==> src/rtl/mem_port_arbiter_pkg.sv <==
`default_nettype none
// ============================================================================
//  Module      : mem_arb_pkg
//  Description : Shared types and constants for the unified memory port
//                arbiter (FSM states, owner tag, request record).
//  Revision    : 1.0 - initial release
// ============================================================================
package mem_arb_pkg;

    localparam int ADDR_W          = 32;
    localparam int DATA_W          = 32;
    localparam int BE_W            = DATA_W / 8;
    localparam int MAX_DATA_STREAK = 4;

    typedef enum logic [1:0] {
        ARB_IDLE = 2'd0,
        ARB_REQ  = 2'd1,
        ARB_RESP = 2'd2
    } arb_state_t;

    typedef enum logic {
        OWN_IF = 1'b0,
        OWN_DM = 1'b1
    } arb_owner_t;

    typedef struct packed {
        logic [ADDR_W-1:0] addr;
        logic [DATA_W-1:0] wdata;
        logic [BE_W-1:0]   be;
        logic              we;
    } mem_req_t;

    // A fetch is always a full-word read.
    function automatic mem_req_t fetch_req(input logic [ADDR_W-1:0] addr);
        mem_req_t r;
        r.addr  = addr;
        r.wdata = '0;
        r.be    = '1;
        r.we    = 1'b0;
        return r;
    endfunction

endpackage
`default_nettype wire

==> src/rtl/mem_port_arbiter_if.sv <==
`default_nettype none
// ============================================================================
//  Module      : mem_port_arbiter_if
//  Description : Bundle of the IF-stage, MEM-stage and memory-side handshake
//                signals. slave = arbiter view, master = environment view.
//  Revision    : 1.0 - initial release
// ============================================================================
interface mem_port_arbiter_if;
    import mem_arb_pkg::*;

    // fetch port
    logic              if_req_i;
    logic [ADDR_W-1:0] if_addr_i;
    logic              if_gnt_o;
    logic              if_rvalid_o;
    logic [DATA_W-1:0] if_rdata_o;
    // data port
    logic              dm_req_i;
    logic              dm_we_i;
    logic [BE_W-1:0]   dm_be_i;
    logic [ADDR_W-1:0] dm_addr_i;
    logic [DATA_W-1:0] dm_wdata_i;
    logic              dm_gnt_o;
    logic              dm_rvalid_o;
    logic [DATA_W-1:0] dm_rdata_o;
    // memory port
    logic              mem_req_o;
    logic              mem_we_o;
    logic [BE_W-1:0]   mem_be_o;
    logic [ADDR_W-1:0] mem_addr_o;
    logic [DATA_W-1:0] mem_wdata_o;
    logic              mem_gnt_i;
    logic              mem_rvalid_i;
    logic [DATA_W-1:0] mem_rdata_i;

    modport slave (
        input  if_req_i, if_addr_i,
        input  dm_req_i, dm_we_i, dm_be_i, dm_addr_i, dm_wdata_i,
        input  mem_gnt_i, mem_rvalid_i, mem_rdata_i,
        output if_gnt_o, if_rvalid_o, if_rdata_o,
        output dm_gnt_o, dm_rvalid_o, dm_rdata_o,
        output mem_req_o, mem_we_o, mem_be_o, mem_addr_o, mem_wdata_o
    );

    modport master (
        output if_req_i, if_addr_i,
        output dm_req_i, dm_we_i, dm_be_i, dm_addr_i, dm_wdata_i,
        output mem_gnt_i, mem_rvalid_i, mem_rdata_i,
        input  if_gnt_o, if_rvalid_o, if_rdata_o,
        input  dm_gnt_o, dm_rvalid_o, dm_rdata_o,
        input  mem_req_o, mem_we_o, mem_be_o, mem_addr_o, mem_wdata_o
    );

endinterface
`default_nettype wire

==> src/rtl/mem_port_arbiter_fetch_guard.sv <==
`default_nettype none
// ============================================================================
//  Module      : arb_fetch_guard
//  Description : Counts consecutive data grants taken while a fetch waits and
//                flags when the fetch must win the next arbitration.
//  Revision    : 1.0 - initial release
// ============================================================================
module arb_fetch_guard #(
    parameter int MAX_DATA_STREAK = mem_arb_pkg::MAX_DATA_STREAK
) (
    input  wire logic clk_i,
    input  wire logic rst_ni,
    input  wire logic if_req_i,
    input  wire logic if_gnt_i,
    input  wire logic dm_gnt_i,
    output logic      force_if_o
);
    localparam int                 c_cnt_w = $clog2(MAX_DATA_STREAK + 1);
    localparam logic [c_cnt_w-1:0] c_max   = c_cnt_w'(MAX_DATA_STREAK);

    logic [c_cnt_w-1:0] r_streak;

    // Streak of data grants over a pending fetch; saturates at the limit.
    always_ff @(posedge clk_i or negedge rst_ni) begin
        if (!rst_ni) begin
            r_streak <= '0;
        end else if (!if_req_i || if_gnt_i) begin
            r_streak <= '0;
        end else if (dm_gnt_i && (r_streak != c_max)) begin
            r_streak <= r_streak + 1'b1;
        end
    end

    assign force_if_o = (r_streak == c_max);

endmodule
`default_nettype wire

==> src/rtl/mem_port_arbiter.sv <==
`default_nettype none
// ============================================================================
//  Module      : mem_port_arbiter
//  Description : Shares one memory port between instruction fetch (IF) and
//                data access (MEM). One transaction in flight; data wins ties.
//                Optional anti-starvation guard: define ARB_FETCH_GUARD_EN.
//  Revision    : 1.0 - initial release
// ============================================================================
module mem_port_arbiter
    import mem_arb_pkg::*;
(
    input  wire logic         clk_i,
    input  wire logic         rst_ni,
    mem_port_arbiter_if.slave bus
);

    arb_state_t r_state;
    arb_owner_t r_owner;
    mem_req_t   r_req;
    logic       r_mem_req;
    logic       r_post_rst;

    logic     w_force_if;
    logic     w_pick_dm;
    logic     w_in_req;
    logic     w_in_resp;
    logic     w_if_gnt;
    logic     w_dm_gnt;
    logic     w_if_rvalid;
    logic     w_dm_rvalid;
    mem_req_t w_dm_req;

`ifdef ARB_FETCH_GUARD_EN
    arb_fetch_guard #(
        .MAX_DATA_STREAK(MAX_DATA_STREAK)
    ) u_fetch_guard (
        .clk_i      (clk_i),
        .rst_ni     (rst_ni),
        .if_req_i   (bus.if_req_i),
        .if_gnt_i   (w_if_gnt),
        .dm_gnt_i   (w_dm_gnt),
        .force_if_o (w_force_if)
    );
`else
    assign w_force_if = 1'b0;
`endif

    // Data wins unless the guard says a waiting fetch has been passed over enough.
    assign w_pick_dm = bus.dm_req_i && !(w_force_if && bus.if_req_i);

    assign w_dm_req.addr  = bus.dm_addr_i;
    assign w_dm_req.wdata = bus.dm_wdata_i;
    assign w_dm_req.be    = bus.dm_be_i;
    assign w_dm_req.we    = bus.dm_we_i;

    // Request -> grant -> response sequencer with registered memory request.
    always_ff @(posedge clk_i or negedge rst_ni) begin
        if (!rst_ni) begin
            r_state   <= ARB_IDLE;
            r_owner   <= OWN_IF;
            r_req     <= '0;
            r_mem_req <= 1'b0;
        end else begin
            case (r_state)
                ARB_IDLE: begin
                    if (bus.dm_req_i || bus.if_req_i) begin
                        r_mem_req <= 1'b1;
                        r_state   <= ARB_REQ;
                        if (w_pick_dm) begin
                            r_owner <= OWN_DM;
                            r_req   <= w_dm_req;
                        end else begin
                            r_owner <= OWN_IF;
                            r_req   <= fetch_req(bus.if_addr_i);
                        end
                    end
                end
                ARB_REQ: begin
                    if (bus.mem_gnt_i) begin
                        r_mem_req <= 1'b0;
                        r_state   <= ARB_RESP;
                    end
                end
                ARB_RESP: begin
                    if (bus.mem_rvalid_i) begin
                        r_state <= ARB_IDLE;
                    end
                end
                default: begin
                    r_mem_req <= 1'b0;
                    r_state   <= ARB_IDLE;
                end
            endcase
        end
    end

    // Marks the first clock after reset, when a stale response may still arrive.
    always_ff @(posedge clk_i or negedge rst_ni) begin
        if (!rst_ni) begin
            r_post_rst <= 1'b1;
        end else begin
            r_post_rst <= 1'b0;
        end
    end

    assign w_in_req    = (r_state == ARB_REQ);
    assign w_in_resp   = (r_state == ARB_RESP);
    assign w_if_gnt    = w_in_req  && (r_owner == OWN_IF) && bus.mem_gnt_i;
    assign w_dm_gnt    = w_in_req  && (r_owner == OWN_DM) && bus.mem_gnt_i;
    assign w_if_rvalid = w_in_resp && (r_owner == OWN_IF) && bus.mem_rvalid_i;
    assign w_dm_rvalid = w_in_resp && (r_owner == OWN_DM) && bus.mem_rvalid_i;

    assign bus.if_gnt_o    = w_if_gnt;
    assign bus.dm_gnt_o    = w_dm_gnt;
    assign bus.if_rvalid_o = w_if_rvalid;
    assign bus.dm_rvalid_o = w_dm_rvalid;
    assign bus.if_rdata_o  = w_if_rvalid ? bus.mem_rdata_i : '0;
    assign bus.dm_rdata_o  = w_dm_rvalid ? bus.mem_rdata_i : '0;

    assign bus.mem_req_o   = r_mem_req;
    assign bus.mem_we_o    = r_req.we;
    assign bus.mem_be_o    = r_req.be;
    assign bus.mem_addr_o  = r_req.addr;
    assign bus.mem_wdata_o = r_req.wdata;

    // Protocol checks: requests are held until granted; responses only when expected.
    a_if_hold: assert property (@(posedge clk_i) disable iff (!rst_ni)
        (bus.if_req_i && !w_if_gnt) |=> bus.if_req_i);
    a_dm_hold: assert property (@(posedge clk_i) disable iff (!rst_ni)
        (bus.dm_req_i && !w_dm_gnt) |=> bus.dm_req_i);
    a_rvalid_in_resp: assert property (@(posedge clk_i) disable iff (!rst_ni)
        (bus.mem_rvalid_i && !r_post_rst) |-> w_in_resp);
    a_gnt_rvalid_excl: assert property (@(posedge clk_i) disable iff (!rst_ni)
        !(bus.mem_gnt_i && bus.mem_rvalid_i));

endmodule
`default_nettype wire

==> src/flat_wrapper.sv <==
// flat-port wrapper written by rule: the top's interface ports become plain ports
module mem_port_arbiter_flat import mem_arb_pkg::*;
  (clk_i, rst_ni, bus_if_req_i, bus_if_addr_i, bus_dm_req_i, bus_dm_we_i, bus_dm_be_i, bus_dm_addr_i, bus_dm_wdata_i, bus_mem_gnt_i, bus_mem_rvalid_i, bus_mem_rdata_i, bus_if_gnt_o, bus_if_rvalid_o, bus_if_rdata_o, bus_dm_gnt_o, bus_dm_rvalid_o, bus_dm_rdata_o, bus_mem_req_o, bus_mem_we_o, bus_mem_be_o, bus_mem_addr_o, bus_mem_wdata_o);
  mem_port_arbiter_if bus_i ();
  input  wire logic clk_i;
  input  wire logic rst_ni;
  input wire logic [$bits(bus_i.if_req_i)-1:0] bus_if_req_i;
  input wire logic [$bits(bus_i.if_addr_i)-1:0] bus_if_addr_i;
  input wire logic [$bits(bus_i.dm_req_i)-1:0] bus_dm_req_i;
  input wire logic [$bits(bus_i.dm_we_i)-1:0] bus_dm_we_i;
  input wire logic [$bits(bus_i.dm_be_i)-1:0] bus_dm_be_i;
  input wire logic [$bits(bus_i.dm_addr_i)-1:0] bus_dm_addr_i;
  input wire logic [$bits(bus_i.dm_wdata_i)-1:0] bus_dm_wdata_i;
  input wire logic [$bits(bus_i.mem_gnt_i)-1:0] bus_mem_gnt_i;
  input wire logic [$bits(bus_i.mem_rvalid_i)-1:0] bus_mem_rvalid_i;
  input wire logic [$bits(bus_i.mem_rdata_i)-1:0] bus_mem_rdata_i;
  output wire logic [$bits(bus_i.if_gnt_o)-1:0] bus_if_gnt_o;
  output wire logic [$bits(bus_i.if_rvalid_o)-1:0] bus_if_rvalid_o;
  output wire logic [$bits(bus_i.if_rdata_o)-1:0] bus_if_rdata_o;
  output wire logic [$bits(bus_i.dm_gnt_o)-1:0] bus_dm_gnt_o;
  output wire logic [$bits(bus_i.dm_rvalid_o)-1:0] bus_dm_rvalid_o;
  output wire logic [$bits(bus_i.dm_rdata_o)-1:0] bus_dm_rdata_o;
  output wire logic [$bits(bus_i.mem_req_o)-1:0] bus_mem_req_o;
  output wire logic [$bits(bus_i.mem_we_o)-1:0] bus_mem_we_o;
  output wire logic [$bits(bus_i.mem_be_o)-1:0] bus_mem_be_o;
  output wire logic [$bits(bus_i.mem_addr_o)-1:0] bus_mem_addr_o;
  output wire logic [$bits(bus_i.mem_wdata_o)-1:0] bus_mem_wdata_o;
  assign bus_i.if_req_i = bus_if_req_i;
  assign bus_i.if_addr_i = bus_if_addr_i;
  assign bus_i.dm_req_i = bus_dm_req_i;
  assign bus_i.dm_we_i = bus_dm_we_i;
  assign bus_i.dm_be_i = bus_dm_be_i;
  assign bus_i.dm_addr_i = bus_dm_addr_i;
  assign bus_i.dm_wdata_i = bus_dm_wdata_i;
  assign bus_i.mem_gnt_i = bus_mem_gnt_i;
  assign bus_i.mem_rvalid_i = bus_mem_rvalid_i;
  assign bus_i.mem_rdata_i = bus_mem_rdata_i;
  assign bus_if_gnt_o = bus_i.if_gnt_o;
  assign bus_if_rvalid_o = bus_i.if_rvalid_o;
  assign bus_if_rdata_o = bus_i.if_rdata_o;
  assign bus_dm_gnt_o = bus_i.dm_gnt_o;
  assign bus_dm_rvalid_o = bus_i.dm_rvalid_o;
  assign bus_dm_rdata_o = bus_i.dm_rdata_o;
  assign bus_mem_req_o = bus_i.mem_req_o;
  assign bus_mem_we_o = bus_i.mem_we_o;
  assign bus_mem_be_o = bus_i.mem_be_o;
  assign bus_mem_addr_o = bus_i.mem_addr_o;
  assign bus_mem_wdata_o = bus_i.mem_wdata_o;
  mem_port_arbiter u_core (.clk_i(clk_i), .rst_ni(rst_ni), .bus(bus_i));
endmodule
==> config.mk <==
export PLATFORM = asap7
export DESIGN_NAME = mem_port_arbiter_flat
export DESIGN_NICKNAME = d
export VERILOG_FILES = /design/src/rtl/mem_port_arbiter_pkg.sv /design/src/rtl/mem_port_arbiter_if.sv /design/src/rtl/mem_port_arbiter_fetch_guard.sv /design/src/rtl/mem_port_arbiter.sv /design/src/flat_wrapper.sv
export SDC_FILE = /design/constraint.sdc
export NUM_CORES = 1
export LEC_CHECK = 0
export ABC_AREA = 1
export BUFFER_PORTS_ARGS = -buffer_cell BUFx2_ASAP7_75t_R
export CORE_AREA = 1 1 13.7 13.9
export CORNER = WC
export CTS_CLUSTER_SIZE = 40
export DETAILED_ROUTE_END_ITERATION = 8
export DIE_AREA = 0 0 14.7 14.9
export HOLD_SLACK_MARGIN = 12.0
export PLACE_DENSITY = 0.82
export SYNTH_ARGS = -nofsm -noshare
export SYNTH_HDL_FRONTEND = slang
export SYNTH_HIERARCHICAL = 1
export SYNTH_MINIMUM_KEEP_SIZE = 0
export SYNTH_SLANG_ARGS = --single-unit
export TNS_END_PERCENT = 5
==> constraint.sdc <==
# times in ps, capacitances in fF
create_clock -name clk_i -period 360 [get_ports clk_i]
set_input_delay 36 -clock clk_i [delete_from_list [all_inputs] [get_ports clk_i]]
set_output_delay 36 -clock clk_i [all_outputs]
set_load 0.5 [all_outputs]
==> run_results.csv <==
group,metric,value,unit
detailed_routing,wl_per_cell,1.77,µm
run,maxCapViolCount,0,
worst_setup_path,timing_worst_setup_path_type,"reg2out",
detailed_routing,drc,0,
timing,finalSetupViolations,68,
yosys,syn_inst,611,
min_path,number_of_cells_on_the_worst_hold_path,5,
power_and_ir_drop,report.power.total,1.19,mW
timing,rsz0062_at_grt,"yes",
clocking,cts_tree,"done",
yosys,ys_types,21,
timing,fin_crit_sh,120,%
yosys,postSynth.topFlopCell,"DFFASRHQNx1",
yosys,share_of_synthesized_flip_flops_with_an_asynchronous_set_or_reset,100,%
yosys,synthesis.area,77.2,µm²
min_path,hp-start,"bus_if_addr_i[24]",
timing,report.final.slew_viol_count,0,
power_and_ir_drop,ir_worst_vdd,4090,µV
worst_setup_path,critical_path_arrival,396,ps
timing,finalClockSkew,5.20,ps
detailed_routing,detailedRoute.firstPassIterationCount,4,
yosys,synth.ff_latch_count,73,
worst_setup_path,regToRegStartpoint,"u_core/r_state[0]$_DFFE_PN0P_",
floorplan,rows,47,
status,run_status,"finished, violations left",
timing,worst_slew_pin_slew,198,ps
global_route,total_routing_resource_utilization_after_global_routing,11.8,%
floorplan,chipWidth,14.7,µm
clocking,clock_tree_root_driver_cell,"BUFx4",
clocking,cts_inserted_buffers,9,
min_path,hold_path_end,"u_core/bus.mem_addr_o[24]$_DFFE_PN0P_",
timing,finalWorstPathRequiredPeriod,432,ps
placed_design,hpwlAfterDp,1.47,mm
yosys,synth_area_per_cell,0.126,µm²
worst_setup_path,timing.critical_path.to_type,"output pin",
worst_setup_path,number_of_cells_on_the_worst_reg_to_reg_path,6,
power_and_ir_drop,power_density,9870,nW/µm²
global_route,pin_count_of_the_biggest_net_entering_global_routing,65,
final_layout,drive_gt1_share,48.2,%
yosys,synth_sequential_area_ratio,35.8,%
detailed_routing,vias,7331,
placed_design,place.gp.congestion,0.580,
detailed_routing,routed_via_density,5.88,
worst_setup_path,critical_register_to_register_path_endpoint,"u_core/bus.mem_be_o[3]$_DFFE_PN0P_",
worst_setup_path,critPathMaxFanout,13,
placed_design,io_buffer_count,276,
power_and_ir_drop,static-leakage-power,1320,nW
final_layout,finish.net_count,1287,
floorplan,start_util,48.2,%
detailed_routing,routed_wirelength,2.21,mm
global_route,first_global_vias,7040,
status,violated_checks,"setup timing",
global_route,overflow,0,
timing,tns,-3976,ps
worst_setup_path,regToRegSetupSlack,6,ps
floorplan,die_outline_area,219,µm²
min_path,holdCritPathClass,"in2reg",
clocking,cts_buffer_depth,2,
clocking,insertion_delay,93,ps
timing,timing.fmax,2.31,GHz
floorplan,die-height,14.9,µm
timing,timing.final.hold_violations,0,
clocking,tritoncts_num_sinks,73,
final_layout,layout-area-overhead-vs-synth,55.9,%
timing,postLayoutSetupSlackWorst,-72.4,ps
clocking,cts-htree-levels,3,
floorplan,placeable_core_region,160,µm²
worst_setup_path,data_required_critical_path,324,ps
floorplan,io_pins,277,
clocking,path_clk_slew,42,ps
worst_setup_path,setup.worst_path.start_class,"register",
timing,relSlewSlack,38.0,%
placed_design,pre_cts_slack,20.1,ps
detailed_routing,drtIter0Drc,180,
final_layout,num_antenna_cells,0,
yosys,synth.yosys.warnings,33,
detailed_routing,route.antenna.remaining_nets,0,
global_route,grt_pass1_wl,3.32,mm
-- routing by layer --
layer / up-vias / global-route usage (%) / routed length, µm
M1: 2829 / - / -
M2: 3830 / 22.7 / 697
M3: 538 / 23.6 / 1080
M4: 134 / 6.71 / 309
M5: 0 / 4.78 / 126
M6: 0 / 0 / 0
M7: - / 0 / 0
-- worst max path at each step --
stage               slack [ps]                          start                               endpoint  depth (start not counted)
floorplan                   44  u_core/r_state[1]$_DFFE_PN0P_                      bus_dm_rdata_o[0]                          5
global placement            24  u_core/r_state[0]$_DFFE_PN0P_  u_core/bus.mem_addr_o[12]$_DFFE_PN0P_                          5
detailed placement          20  u_core/r_state[0]$_DFFE_PN0P_  u_core/bus.mem_addr_o[15]$_DFFE_PN0P_                          5
finish                     -72  u_core/r_state[1]$_DFFE_PN0P_                      bus_dm_rdata_o[4]                          6
global route               -91  u_core/r_state[1]$_DFFE_PN0P_                      bus_dm_rdata_o[4]                          6
CTS                        -68  u_core/r_state[1]$_DFFE_PN0P_                      bus_dm_rdata_o[1]                          6
-- timing repair --
| item | CTS | global route |
|---|---|---|
| endpoints found under the hold margin | 100 | 11 |
| gates cloned | 3 | 0 |
| pin swaps | 2 | 3 |
| endpoints found under the setup margin | 68 | 113 |
| setup buffers | 3 | 2 |
| hold buffers | 171 | 11 |
| gates resized for setup | 66 | 16 |
-- cells in the mapped netlist (2+ instances only) --
library cell | instances | area share, %
BUFx6f | 6 | 1.1
NOR3x1 | 68 | 14
BUFx2 | 14 | 1.3
AOI21x1 | 4 | 0.60
INVx1 | 170 | 9.6
BUFx3 | 18 | 2.0
DFFASRHQNx1 | 73 | 36
INVx2 | 2 | 0.15
OAI21x1 | 133 | 20
OR2x2 | 32 | 3.6
NOR2x1 | 11 | 1.2
NAND2x2 | 4 | 0.76
NAND2x1 | 66 | 7.5
BUFx12f | 3 | 1.0
-- registers in the layout, indices dropped and copies added (netlist names) --
name / count
u_core/bus.mem_addr_o: 32
u_core/bus.mem_wdata_o: 32
u_core/bus.mem_be_o: 4
u_core/r_state: 2
u_core/bus.mem_req_o: 1
u_core/bus.mem_we_o: 1
u_core/r_owner: 1
-- worst max-delay path, stage by stage, from the launching register on --
cell and delay (ps):
DFFASRHQNx1 98, INVx2 27, BUFx6f 32, NAND3x2 31, BUFx12f 44, NOR3x1 26
BUFx3 38
-- metrics by stage --
stage | utilization (%) | std cells | hold slack [ps] | area (µm²)
floorplan | - | 683 | 7.75 | 80.4
global placement | 63.7 | 1041 | 60.1 | 102
detailed placement | 63.7 | 1041 | 60.0 | 102
CTS | 74.1 | 1234 | 12.0 | 119
global route | 75.1 | 1247 | 12.2 | 120
finish | 75.1 | 1247 | 16.1 | 120
-- cells in the final DEF (no fill, tap or decap), drive strengths merged --
cell and n:
BUF 505, INV 177, OAI21 133, DFFASRHQN 73
TIEHI 73, NAND2 70, NOR3 68, OR2 32
NOR2 11, AOI21 4, CKINVDC 2, NAND3 2
AND2 1, OR3 1, OA21 1
-- power by group --
part	switching, mW	internal (mW)	leakage (nW)
registers	0.0267	0.311	169
clock network	0.0754	0.0507	27.9
logic	0.425	0.299	1130
total	0.527	0.660	1320
-- layout make-up --
cell class | instances | area (µm²)
timing repair buffer | 495 | 39.0
clock buffer | 10 | 1.09
clock inverter | 6 | 1.01
fill | 733 | 40.0
sequential | 73 | 27.7
tie | 73 | 3.19
tap | 94 | 2.74
inverter | 173 | 7.64
multi-input combinational | 323 | 38.0
-- cells by family after synthesis --
logic type / Yosys count / synth area share [%]
AOI/OAI and AO/OA: 138 / 20.8
buffers and inverters: 215 / 15.5
DFF: 73 / 35.8
other: 1 / 0.0566
and+or+nand+nor: 184 / 27.7
(Power assumes the default switching activity.)
